==> src/rtl/ps2_key_ctrl_if.sv <==
// rtl/ps2_key_ctrl_if.sv - PS/2 receiver FIFO handshake bundle
interface ps2_key_ctrl_if;
  logic       ready;
  logic [7:0] data;
  logic       overflow;
  logic       nextdata_n;

  // FIFO side: presents bytes and flags, receives the pop strobe
  modport master (
    output ready,
    output data,
    output overflow,
    input  nextdata_n
  );

  // Sequencer side: consumes bytes and issues the pop strobe
  modport slave (
    input  ready,
    input  data,
    input  overflow,
    output nextdata_n
  );
endinterface

==> src/rtl/ps2_key_ctrl.sv <==
// rtl/ps2_key_ctrl.sv - PS/2 scan-byte sequencer with modifier tracking and press counting
module ps2_key_ctrl #(
  parameter int         CNT_W   = 8,
  parameter logic [7:0] SHIFT_L = 8'h12,
  parameter logic [7:0] SHIFT_R = 8'h59,
  parameter logic [7:0] CTRL_C  = 8'h14,
  parameter logic [7:0] CAPS_C  = 8'h58
) (
  input  logic             clk_50,
  input  logic             reset,
  ps2_key_ctrl_if.slave    fifo,
  output logic             key_valid,
  output logic [7:0]       key_code,
  output logic             key_ext,
  output logic             key_down,
  output logic             shift_on,
  output logic             ctrl_on,
  output logic             caps_on,
  output logic [CNT_W-1:0] press_cnt,
  output logic             err
);

  typedef enum logic [1:0] {IDLE, DECODE, GAP} state_t;

  state_t     state;
  logic [7:0] byte_r;
  logic       ext_f;
  logic       brk_f;
  logic [7:0] held_code;
  logic       held_ext;
  logic       caps_held;

  // Pop one byte, decode it the following cycle, then idle one cycle so ready can settle
  always_ff @(posedge clk_50) begin
    if (reset) begin
      state           <= IDLE;
      byte_r          <= 8'h00;
      ext_f           <= 1'b0;
      brk_f           <= 1'b0;
      held_code       <= 8'h00;
      held_ext        <= 1'b0;
      caps_held       <= 1'b0;
      fifo.nextdata_n <= 1'b1;
      key_valid       <= 1'b0;
      key_code        <= 8'h00;
      key_ext         <= 1'b0;
      key_down        <= 1'b0;
      shift_on        <= 1'b0;
      ctrl_on         <= 1'b0;
      caps_on         <= 1'b0;
      press_cnt       <= '0;
      err             <= 1'b0;
    end else begin
      key_valid <= 1'b0;
      if (fifo.overflow) begin
        err <= 1'b1;
      end
      case (state)
        IDLE: begin
          if (fifo.ready) begin
            byte_r          <= fifo.data;
            fifo.nextdata_n <= 1'b0;
            state           <= DECODE;
          end
        end
        DECODE: begin
          fifo.nextdata_n <= 1'b1;
          state           <= GAP;
          if (byte_r == 8'hE0) begin
            ext_f <= 1'b1;
          end else if (byte_r == 8'hF0) begin
            brk_f <= 1'b1;
          end else if (brk_f) begin
            // Release: drop modifiers, and clear key_down only for the key currently held
            if (byte_r == SHIFT_L || byte_r == SHIFT_R) shift_on <= 1'b0;
            if (byte_r == CTRL_C) ctrl_on <= 1'b0;
            if (byte_r == CAPS_C) caps_held <= 1'b0;
            if (byte_r == held_code && ext_f == held_ext) key_down <= 1'b0;
            ext_f <= 1'b0;
            brk_f <= 1'b0;
          end else begin
            // Make: modifiers update state only; other keys pulse unless typematic repeat
            if (byte_r == SHIFT_L || byte_r == SHIFT_R) begin
              shift_on <= 1'b1;
            end else if (byte_r == CTRL_C) begin
              ctrl_on <= 1'b1;
            end else if (byte_r == CAPS_C) begin
              if (!caps_held) begin
                caps_on   <= ~caps_on;
                caps_held <= 1'b1;
              end
            end else if (!(key_down && byte_r == held_code && ext_f == held_ext)) begin
              key_valid <= 1'b1;
              key_code  <= byte_r;
              key_ext   <= ext_f;
              held_code <= byte_r;
              held_ext  <= ext_f;
              key_down  <= 1'b1;
              press_cnt <= press_cnt + CNT_W'(1);
            end
            ext_f <= 1'b0;
            brk_f <= 1'b0;
          end
        end
        GAP: begin
          state <= IDLE;
        end
        default: begin
          state <= IDLE;
        end
      endcase
    end
  end

endmodule

==> src/flat_wrapper.sv <==
// flat-port wrapper written by rule: the top's interface ports become plain ports
module ps2_key_ctrl_flat 
#(
  parameter int         CNT_W   = 8,
  parameter logic [7:0] SHIFT_L = 8'h12,
  parameter logic [7:0] SHIFT_R = 8'h59,
  parameter logic [7:0] CTRL_C  = 8'h14,
  parameter logic [7:0] CAPS_C  = 8'h58
)
  (clk_50, reset, key_valid, key_code, key_ext, key_down, shift_on, ctrl_on, caps_on, press_cnt, err, fifo_ready, fifo_data, fifo_overflow, fifo_nextdata_n);
  ps2_key_ctrl_if fifo_i ();
  input  logic clk_50;
  input  logic reset;
  output logic key_valid;
  output logic [7:0] key_code;
  output logic key_ext;
  output logic key_down;
  output logic shift_on;
  output logic ctrl_on;
  output logic caps_on;
  output logic [CNT_W-1:0] press_cnt;
  output logic err;
  input wire logic [$bits(fifo_i.ready)-1:0] fifo_ready;
  input wire logic [$bits(fifo_i.data)-1:0] fifo_data;
  input wire logic [$bits(fifo_i.overflow)-1:0] fifo_overflow;
  output wire logic [$bits(fifo_i.nextdata_n)-1:0] fifo_nextdata_n;
  assign fifo_i.ready = fifo_ready;
  assign fifo_i.data = fifo_data;
  assign fifo_i.overflow = fifo_overflow;
  assign fifo_nextdata_n = fifo_i.nextdata_n;
  ps2_key_ctrl #(.CNT_W(CNT_W), .SHIFT_L(SHIFT_L), .SHIFT_R(SHIFT_R), .CTRL_C(CTRL_C), .CAPS_C(CAPS_C)) u_core (.clk_50(clk_50), .reset(reset), .fifo(fifo_i), .key_valid(key_valid), .key_code(key_code), .key_ext(key_ext), .key_down(key_down), .shift_on(shift_on), .ctrl_on(ctrl_on), .caps_on(caps_on), .press_cnt(press_cnt), .err(err));
endmodule
==> config.mk <==
export PLATFORM = ihp-sg13g2
export DESIGN_NAME = ps2_key_ctrl_flat
export DESIGN_NICKNAME = d
export VERILOG_FILES = /design/src/rtl/ps2_key_ctrl_if.sv /design/src/rtl/ps2_key_ctrl.sv /design/src/flat_wrapper.sv
export SDC_FILE = /design/constraint.sdc
export NUM_CORES = 1
export LEC_CHECK = 0
export BUFFER_PORTS_ARGS = -buffer_cell sg13g2_buf_2
export CORE_MARGIN = 24
export CORE_UTILIZATION = 25
export CTS_CLUSTER_DIAMETER = 30
export DETAILED_ROUTE_END_ITERATION = 6
export PLACE_DENSITY = 0.39
export SKIP_CTS_REPAIR_TIMING = 1
export SLEW_MARGIN = 20
export SYNTH_ARGS = -nofsm -noshare
export SYNTH_HDL_FRONTEND = slang
export SYNTH_SLANG_ARGS = --single-unit
export TNS_END_PERCENT = 10
==> constraint.sdc <==
create_clock -name clk_50 -period 1.1 [get_ports clk_50]
set_input_delay 0.165 -clock clk_50 [delete_from_list [all_inputs] [get_ports clk_50]]
set_output_delay 0.165 -clock clk_50 [all_outputs]
set_load 0.01 [all_outputs]
==> reports/metrics.cfg, run 1 <==
[layout]
diodes = 0
fillers = 982
drive_above_1_share_pct = 23.8
design.final.nets = 360
post-route-util_pct = 34.7
synthToLayoutAreaGrowth_pct = 34.6
seqCellArea_sq_mm = 0.00183
multiInputGateArea_sq_mm = 0.00175

[sta]
setup_slack_ps = -56.7
fanout_violations = 0
rsz0062_at_grt = yes
hold_slack_ps = 99.3
setup_tns_ps = -527
period_share_pct = 105
maxSlewViolCount = 0
setup_violations = 17
min_period_ps = 1160
skew_ps = 6.76
fmax_mhz = 865
slew_headroom_pct = 93.2
worst_pin_slew_ps = 171
final_hold_viol_count = 0

[synth]
netlist.area_leader.share_pct = 49.5
syn_inst = 212
syn_area_sq_mm = 0.00366
avgSynthCellArea_sq_um = 17.3
synth_comb_area_leader = simple AND/OR/NAND/NOR gates
synth-xor-area-share_pct = 3.97
ys_ff_latch = 37
synth-simple-area-share_pct = 28.4
synth_warnings = 1
yosysSeqAreaShare_pct = 49.5
synth.area.top_cells = dfrbpq_1 (50%), mux2_1 (8.4%), nor2b_1 (6.4%)
synth_mux_area_share_pct = 8.97
synth-compound-area-share_pct = 4.31
yosysTopAreaCell = dfrbpq_1
synth_cell_types = 31

[drt]
post_drt_wl_per_cell_um = 21.6
metal2_length_um = 4170
drt_pre_antenna_iters = 4
viasPerCell = 4.83
wl_metal3_um = 3440
wl_um = 7620
drc = 0
vias = 1706
first_iter_violations = 51
drtAntennaViolNets = 0
wl_metal4_um = 8

[placed_design]
gp_routability_congestion = 0.476
portBuffers = 35
dp_hpwl_um = 6070

[critical_path]
r2r_start = u_core.key_code[7]
rr_endpoint = u_core.press_cnt[4]
cp_data_arrival_time_ps = 1270
crit_type = register to register
critPathLaunchType = register
crit_required_ps = 1220
worst_setup_path_end_kind = register
r2r_slack_ps = -60
r2r_cells = 6
path_max_fanout = 7

[global_routing]
use_metal4_pct = 0
grt_use_metal3_pct = 6.45
grt_pass1_wl_um = 12000
gr-max-usage-layer = Metal2
grt_pass1_vias = 1858
grt-ovfl-total = 0
metal2_usage_pct = 9.17
grt_usage_pct = 3.83
grt_max_degree = 9
antenna_found_initial = 0

[clock_network]
numCtsBuffers = 9
cts.sinks = 37
h-tree-depth = 3
clk_root_buffer_cell = buf_4
clk_pin_slew_worst_paths_ps = 50
clock_latency_ps = 230
cts_tree = done
clk_path_buf_depth = 2

[worst_hold_path]
min_to = u_core.byte_r[4]
hold_path.class = input pin to register
hold_depth = 3
min_from = fifo_data[4]

[pwr]
max-vdd-ir-drop_uv = 9700
total_power_mw = 2.88
power_density_mw_per_mm2 = 586
power_leakage_nw = 588

[die]
tapCellCount = 0
ios = 36
coreArea_sq_mm = 0.0142
rows = 31
die_w_um = 169
die_area_sq_mm = 0.0286
dieHeight_um = 169
initial_core_util_pct = 25.8

[run_status]
status = finished, violations left
violations = negative setup slack

[run]
cap_viol_max_count = 0

[state kept, by name (all words and copies together) (netlist names), 2 cells and up]
name and cells:
u_core.byte_r 8, u_core.state 2, u_core.press_cnt 8, u_core.key_code 8
[worst max-delay path by stage]
stage	startpoint	end	slack, ps	cells past startpoint
floorplan	u_core.key_code[2]	u_core.key_code[0]	0.4	7
global placement	u_core.byte_r[4]	u_core.key_code[3]	-90	6
detailed placement	u_core.byte_r[6]	u_core.press_cnt[3]	-80	6
CTS	u_core.byte_r[6]	u_core.press_cnt[3]	-100	6
global route	u_core.byte_r[3]	u_core.press_cnt[4]	-140	6
finish	u_core.key_code[7]	u_core.press_cnt[4]	-60	6
[final cells by class]
| cell class | count | area share [%] |
|---|---|---|
| Multi-Input combinational cell | 159 | 35.6 |
| Clock inverter | 3 | 0.332 |
| Clock buffer | 13 | 3.24 |
| Inverter | 5 | 0.553 |
| Sequential cell | 37 | 37.1 |
| Tie cell | 37 | 5.45 |
| Timing Repair Buffer | 99 | 17.7 |
[critical path: stages, from the launching register on]
cell and delay, ps:
dfrbpq_1 190, xor2_1 120, nor4_2 180, and4_1 210, buf_4 140, nor3_1 60, mux2_1 130
[placed cells by master, fill, tap and decap left out, types with 4 or more instances in the layout]
master and count:
nand3_1 5, nand2_1 21, xor2_1 10, nor3_1 5, nor2_1 23, nor4_2 7, dfrbpq_1 29, buf_4 10
dfrbpq_2 8, nor3_2 4, buf_1 53, a21oi_1 13, buf_2 45, nor2b_1 25, nand2b_1 4, tiehi 37
buf_8 4, inv_1 8, mux2_1 17
[cells in the mapped netlist]
cell type	number
a21o_1	1
a21oi_1	13
and2_1	2
and3_1	1
and4_1	2
buf_1	3
buf_4	3
buf_8	2
dfrbpq_1	37
dlygate4sd2_1	2
inv_1	5
mux2_1	17
mux2_2	1
nand2_1	21
nand2_2	1
nand2b_1	5
nand3_1	5
nand3b_1	3
nand4_1	2
nor2_1	23
nor2b_1	26
nor2b_2	1
nor3_1	6
nor3_2	3
nor4_1	8
nor4_2	1
o21ai_1	3
or2_1	3
or2_2	1
tiehi	1
xor2_1	10
[power breakdown]
group          switching (mW)  total, mW  internal [mW]
clock                   0.350      0.699          0.349
combinational           0.144      0.290          0.146
sequential             0.0238       1.90           1.87
total                   0.517       2.88           2.37
[cells by family (layout without fill, tap and decap cells)]
logic type	count (synthesis)	in the layout
simple gates	114	114
flops	37	37
mux	18	18
compound gates	17	17
buf+inv	15	120
xor+xnor	10	10
other cells	1	37
[metal layers]
| metal | part of all wire (%) | up-vias |
|---|---|---|
| Metal1 | - | 987 |
| Metal2 | 55 | 715 |
| Metal3 | 45 | 4 |
| Metal4 | 0.11 | 0 |
| Metal5 | 0 | - |
[through the flow]
stage,setup slack [ps],cell area (sq um),std cells
2_1_floorplan,0.395,3930,248
3_3_place_gp,-87.6,4660,337
3_5_place_dp,-82.2,4660,337
4_1_cts,-102,4830,353
5_1_grt,-137,4920,353
6_report,-56.7,4920,353
No activity file was read; power rests on OpenSTA's default activity.
==> run 2, diff against run 1 <==
--- a/config.mk
+++ b/config.mk
@@ -6,11 +6,12 @@
 export NUM_CORES = 1
 export LEC_CHECK = 0
 export BUFFER_PORTS_ARGS = -buffer_cell sg13g2_buf_2
+export CAP_MARGIN = 20
 export CORE_MARGIN = 24
 export CORE_UTILIZATION = 25
 export CTS_CLUSTER_DIAMETER = 30
 export DETAILED_ROUTE_END_ITERATION = 6
-export PLACE_DENSITY = 0.39
+export PLACE_DENSITY = 0.38
 export SKIP_CTS_REPAIR_TIMING = 1
 export SLEW_MARGIN = 20
 export SYNTH_ARGS = -nofsm -noshare
==> constraint.sdc (replaced) <==
create_clock -name clk_50 -period 1.35 [get_ports clk_50]
set_input_delay 0.2025 -clock clk_50 [delete_from_list [all_inputs] [get_ports clk_50]]
set_output_delay 0.2025 -clock clk_50 [all_outputs]
set_load 0.01 [all_outputs]
==> run 2 against run 1 <==
Effect of this change: wire length fell by 4.3%; total power fell by 22%; fmax fell by 6.9%; non-clock buffer count down 39; the run now ends clean; sequential power shrank 18%; count of clock-buffer cells in the layout fell by 4; core utilization fell by 3.1 points; worst setup slack improved by 160 ps; register-to-register slack better by 160 ps; global-route usage decreased by 0.13 points.
==> reports/metrics.cfg, run 2 (synthesized netlist as in run 1, its figures left out) <==
[critical_path]
r2r_start = u_core.byte_r[6]
critPathLaunchType = register
path_max_fanout = 8  ; +1
cp-startpoint = u_core.byte_r[6]
worst_setup_path_end_kind = register
rr_endpoint = u_core.key_code[5]
r2r_slack_ps = 110  ; +160 ps
crit_required_ps = 1460  ; +240 ps
r2r_cells = 6  ; unchanged
crit_type = register to register
cp_data_arrival_time_ps = 1360  ; +90 ps

[placed_design]
gp_routability_congestion = 0.481  ; +1.1%
dp_hpwl_um = 5920  ; -2.4%
portBuffers = 35  ; unchanged
pre_cts_slack_ps = 32.8  ; +115 ps
dp_cells = 298  ; -12%
dpl-instance-area_sq_mm = 0.00430  ; -7.8%

[drt]
drc = 0  ; unchanged
drtAntennaViolNets = 0  ; unchanged
metal2_length_um = 3910  ; -6.1%
wl_metal3_um = 3340  ; -2.9%
wl_metal4_um = 35  ; +340%
first_iter_violations = 49  ; -3.9%
post_drt_wl_per_cell_um = 23.5  ; +9.0%
viasPerCell = 5.03  ; +4.1%
drt_pre_antenna_iters = 4  ; unchanged
wl_um = 7290  ; -4.3%
vias = 1560  ; -8.6%

[layout]
final_cell_area_sq_mm = 0.00448  ; -9.0%
final_common_cell = buf_2
reg_top3 = u_core.byte_r (8), u_core.key_code (8), u_core.press_cnt (8)
synthToLayoutAreaGrowth_pct = 22.5
diodes = 0  ; unchanged
stdcell_count = 310  ; -12%
fillers = 988  ; +0.61%
post-route-util_pct = 31.6  ; -3.1 points
design.final.nets = 321  ; -11%
mostFrequentLayoutCells = buf_2 (38), tiehi (37), dfrbpq_1 (35), nor2b_1 (26), nor2_1 (23)
drive_above_1_share_pct = 19.7  ; -4.1 points

[pwr]
switchingPower_mw = 0.382  ; -26%
total_power_mw = 2.25  ; -22%
max-vdd-ir-drop_uv = 4860  ; -50%
comb_power_share_pct = 8.5  ; -1.6 points
switching_share_pct = 17.0  ; -0.93 points
seq_power_share_pct = 68.9  ; +3.2 points
power_leakage_nw = 613  ; +4.2%
p_int_mw = 1.86  ; -21%
p_clk_share_pct = 22.6  ; -1.6 points
power_density_mw_per_mm2 = 501  ; -14%

[global_routing]
grt_pass1_wl_um = 11400  ; -5.0%
grt_max_degree = 9  ; unchanged
grt_usage_pct = 3.71  ; -0.13 points
antenna_found_initial = 0  ; unchanged
grt-ovfl-total = 0  ; unchanged
grt_pass1_vias = 1726  ; -7.1%

[worst_hold_path]
min_to = u_core.byte_r[4]
min_from = fifo_data[4]
hold_depth = 3  ; unchanged
hold_path.class = input pin to register

[die]
coreArea_sq_mm = 0.0142  ; unchanged
rows = 31  ; unchanged
ios = 36  ; unchanged
initial_core_util_pct = 25.8  ; unchanged
die_w_um = 169  ; unchanged
die_area_sq_mm = 0.0286  ; unchanged
tapCellCount = 0  ; unchanged
dieHeight_um = 169  ; unchanged

[sta]
setup_violations = 0  ; -17
setup_slack_ps = 107  ; +164 ps
maxSlewViolCount = 0  ; unchanged
setup_tns_ps = 0  ; +527 ps
skew_ps = 3.84  ; -2.93 ps
hold_slack_ps = 143  ; +43.8 ps
min_period_ps = 1240  ; +85.9 ps
fanout_violations = 0  ; unchanged
worst_pin_slew_ps = 330  ; +159 ps
fmax_mhz = 805  ; -6.9%
slew_headroom_pct = 86.8  ; -6.3 points
final_hold_viol_count = 0  ; unchanged
period_share_pct = 92.0  ; -13 points

[clock_network]
cts_tree = done
clk_pin_slew_worst_paths_ps = 40  ; about the same
clk_root_buffer_cell = buf_4
clk_path_buf_depth = 2  ; unchanged
h-tree-depth = 3  ; unchanged
cts.sinks = 37  ; unchanged
numCtsBuffers = 9  ; unchanged
clock_latency_ps = 230  ; about the same

[run_status]
status = finished clean

[run]
cap_viol_max_count = 0  ; unchanged

-- run 2: changes by cell type in the layout (fill, tap and decap cells not counted), sizes merged --
cell / previous run / this run
buf: 112 / 69
-- run 2: cell type report --
| cell class | instances | area [sq um] | share of cell area (%) |
|---|---|---|---|
| clock buffers | 9 | 131 | 2.91 |
| clock inverters | 3 | 16.3 | 0.364 |
| inverters | 5 | 27.2 | 0.607 |
| multi-input cells | 159 | 1700 | 38.0 |
| flip-flops and latches | 37 | 1820 | 40.5 |
| tie cells | 37 | 269 | 5.99 |
| repair buffers | 60 | 521 | 11.6 |
-- run 2: worst max-delay path by stage --
stage | cells after the start | end | slack, ps
global placement | 6 | u_core.press_cnt[1] | -0.7
floorplan | 7 | u_core.key_code[0] | 210
CTS | 6 | u_core.press_cnt[1] | 4
detailed placement | 6 | u_core.press_cnt[1] | 30
finish | 6 | u_core.key_code[5] | 110
global route | 6 | u_core.press_cnt[5] | -2
-- run 2: critical path: stages (launching register included) --
cell and delay, ps:
dfrbpq_1 260, nand2b_1 120, o21ai_1 60, a21o_1 140
nor3_2 240, buf_8 160, mux2_1 150
-- run 2: routing by layer --
| metal | share of wire, % | GRT usage [%] | up-vias |
|---|---|---|---|
| Metal1 | - | - | 896 |
| Metal2 | 54 | 8.81 | 660 |
| Metal3 | 46 | 6.28 | 4 |
| Metal4 | 0.48 | 0 | 0 |
| Metal5 | 0 | 0 | - |
-- run 2: power by group through the flow --
| stage | clock [mW] | sequential [mW] | combinational (mW) |
|---|---|---|---|
| global placement | 0 | 1.57 | 0.193 |
| finish | 0.507 | 1.55 | 0.190 |
| floorplan | 0 | 1.56 | 0.133 |
| CTS | 0.544 | 1.55 | 0.192 |
| global route | 0.589 | 1.55 | 0.217 |
| detailed placement | 0 | 1.57 | 0.192 |
==> run 3, diff against run 2 <==
--- a/config.mk
+++ b/config.mk
@@ -5,6 +5,7 @@
 export SDC_FILE = /design/constraint.sdc
 export NUM_CORES = 1
 export LEC_CHECK = 0
+export ABC_AREA = 1
 export BUFFER_PORTS_ARGS = -buffer_cell sg13g2_buf_2
 export CAP_MARGIN = 20
 export CORE_MARGIN = 24
==> run 3 against run 2 <==
Effect of this change: core utilization up 0.86 points; fmax up 1.7%; critical path depth up 4; critical path type unchanged; synthesized area down 3.1%; worst setup slack better by 21 ps; highest routed layer unchanged; largest power group unchanged; cell area down 2.2%; non-clock buffer count down 4.
==> reports/metrics.cfg, run 3 <==
[pwr]
max-vdd-ir-drop_uv = 2940  ; -39%
p_int_mw = 1.87  ; +0.34%
comb_power_share_pct = 8.9  ; +0.4 points
p_clk_share_pct = 22.4  ; -0.2 points
switchingPower_mw = 0.415  ; +8.8%
seq_power_share_pct = 68.7  ; -0.2 points
power_density_mw_per_mm2 = 521  ; +4.0%
power_leakage_nw = 579  ; -5.6%
switching_share_pct = 18.2  ; +1.2 points

[clock_network]
numCtsBuffers = 9  ; unchanged
h-tree-depth = 3  ; unchanged
clk_pin_slew_worst_paths_ps = 40  ; about the same
cts_tree = done
clk_root_buffer_cell = buf_4
cts.sinks = 37  ; unchanged
clk_path_buf_depth = 2  ; unchanged
clock_latency_ps = 230  ; about the same

[die]
initial_core_util_pct = 26.3  ; +0.46 points
tapCellCount = 0  ; unchanged
die_w_um = 167  ; -1.1%
ios = 36  ; unchanged
die_area_sq_mm = 0.0279  ; -2.2%
dieHeight_um = 167  ; -1.1%
coreArea_sq_mm = 0.0135  ; -4.8%
rows = 30  ; -3.2%

[layout]
drive_above_1_share_pct = 34.9  ; +15 points
fillers = 934  ; -5.5%
diodes = 0  ; unchanged
synthToLayoutAreaGrowth_pct = 23.6
seqCellArea_sq_mm = 0.00183  ; +0.50%
reg_top3 = u_core.byte_r (8), u_core.key_code (8), u_core.press_cnt (8)
multiInputGateArea_sq_mm = 0.00155  ; -9.2%
mostFrequentLayoutCells = buf_2 (40), tiehi (37), dfrbpq_1 (30), nand2_2 (26), nand2_1 (24)
design.final.nets = 326  ; +1.6%
final_common_cell = buf_2
final_cell_area_sq_mm = 0.00439  ; -2.2%
post-route-util_pct = 32.5  ; +0.86 points

[global_routing]
grt_usage_pct = 3.68  ; -0.030 points
grt_max_degree = 9  ; unchanged
grt_pass1_wl_um = 11100  ; -3.3%
grt-ovfl-total = 0  ; unchanged
antenna_found_initial = 0  ; unchanged
grt_pass1_vias = 1663  ; -3.7%

[synth]
synth_cell_types = 25  ; -19%
syn_inst = 217  ; +2.4%
yosysTopAreaCell = dfrbpq_1
synth_warnings = 1  ; unchanged
syn_area_sq_mm = 0.00355  ; -3.1%
synth.area.top_cells = dfrbpq_1 (51%), nand2_2 (8.0%), a21oi_1 (5.1%)
synth-main-ff-cell = dfrbpq_1
synth_top_cells_by_count = dfrbpq_1 (37), nand2_2 (26), nand2_1 (24)
netlist.area_leader.share_pct = 51.1  ; +1.6 points
yosysMostFrequentCell = dfrbpq_1
avgSynthCellArea_sq_um = 16.3  ; -5.3%
ys_ff_latch = 37  ; unchanged
yosysSeqAreaShare_pct = 51.1  ; +1.6 points

[sta]
min_period_ps = 1220  ; -21.1 ps
period_share_pct = 90.5  ; -1.6 points
fmax_mhz = 819  ; +1.7%
maxSlewViolCount = 0  ; unchanged
setup_slack_ps = 129  ; +21.1 ps
rsz0062_at_grt = yes
setup_violations = 0  ; unchanged
skew_ps = 4.08  ; +0.241 ps
final_hold_viol_count = 0  ; unchanged
setup_tns_ps = 0  ; unchanged
fanout_violations = 0  ; unchanged
worst_pin_slew_ps = 215  ; -115 ps
slew_headroom_pct = 91.4  ; +4.6 points
hold_slack_ps = 143  ; -0.255 ps

[critical_path]
cp-endpoint = u_core.press_cnt[5]
r2r_slack_ps = 130  ; +20 ps
r2r_start = u_core.byte_r[6]
cp_data_arrival_time_ps = 1330  ; -30 ps
crit_type = register to register
path_max_fanout = 8  ; unchanged
rr_endpoint = u_core.press_cnt[5]
crit_required_ps = 1460  ; about the same
worst_setup_path_end_kind = register
cp-startpoint = u_core.byte_r[6]
r2r_cells = 10  ; +4
critPathLaunchType = register

[placed_design]
pre_cts_slack_ps = 57.2  ; +24.3 ps
gp_routability_congestion = 0.489  ; +1.6%
dpl-instance-area_sq_mm = 0.00418  ; -2.7%
dp_hpwl_um = 5810  ; -1.9%
portBuffers = 35  ; unchanged

[drt]
viasPerCell = 4.98  ; -0.96%
wl_um = 7150  ; -2.0%
drtAntennaViolNets = 0  ; unchanged
drt_pre_antenna_iters = 4  ; unchanged
vias = 1570  ; +0.64%
post_drt_wl_per_cell_um = 22.7  ; -3.5%
first_iter_violations = 61  ; +24%
drc = 0  ; unchanged

[worst_hold_path]
min_from = reset
hold_path.class = input pin to register

[run]
cap_viol_max_count = 0  ; unchanged

[run_status]
status = finished clean

[run 3: changes by cell type after synthesis, moves of 7 or more]
cell / before / now
nor4_1: 8 / 0
a21oi_2: 0 / 10
nor2b_1: 26 / 5
o21ai_1: 3 / 12
xor2_1: 10 / 3
nor2_1: 23 / 14
xnor2_1: 0 / 7
nand2_2: 1 / 26
inv_1: 5 / 13
mux2_1: 17 / 0
a21oi_1: 13 / 20
[run 3: per-stage QoR]
stage,total power [mW],std cells
floorplan,1.71,253
global placement,1.79,299
detailed placement,1.79,299
CTS,2.31,311
global route,2.40,315
finish,2.29,315
[run 3: layout make-up]
| cell class | count | area share [%] |
|---|---|---|
| Timing Repair Buffer | 56 | 11.1 |
| Multi-Input combinational cell | 155 | 35.3 |
| Inverter | 18 | 2.52 |
| Sequential cell | 37 | 41.6 |
| Clock inverter | 3 | 0.372 |
| Tie cell | 37 | 6.12 |
| Clock buffer | 9 | 2.98 |
[run 3: worst min path at each step]
| stage | end | depth (start not counted) |
|---|---|---|
| 2_1_floorplan | u_core.caps_held | 2 |
| 3_3_place_gp | u_core.caps_held | 2 |
| 3_5_place_dp | u_core.caps_held | 2 |
| 4_1_cts | u_core.press_cnt[0] | 2 |
| 5_1_grt | u_core.press_cnt[0] | 2 |
| 6_report | u_core.press_cnt[0] | 2 |
[run 3: logic make-up after synthesis]
kind of cell	count (synthesis)	synth area share [%]
XOR/XNOR	10	4.09
AND/OR/NAND/NOR	103	27.1
AO/OA/AOI/OAI	42	12.3
flip-flops	37	51.1
other	1	0.205
buffers and inverters	24	5.27
[run 3: layer usage]
metal   part of all wire [%]  vias to the layer above  wire length (um)  GRT usage (%)
Metal1                     -                      893                 -              -
Metal2                    51                      667              3650           8.68
Metal3                    48                       10              3430           6.27
Metal4                  0.87                        0                62              0
Metal5                     0                        -                 0              0
[run 3: power groups by stage]
stage	Clock [mW]	Combinational (mW)	Sequential, mW
finish	0.511	0.204	1.57
global route	0.588	0.233	1.57
CTS	0.542	0.204	1.57
detailed placement	0	0.202	1.58
global placement	0	0.204	1.58
floorplan	0	0.134	1.58
[run 3: worst max-delay path, stage by stage (launching register included)]
cell and delay, ps:
dfrbpq_1 250, xnor2_1 120, nand3_1 100, nor2b_1 90, nand3_1 110, nand2_1 80, nor2b_2 90, buf_1 90
nand2b_1 50, nand2_1 50, a21oi_1 70
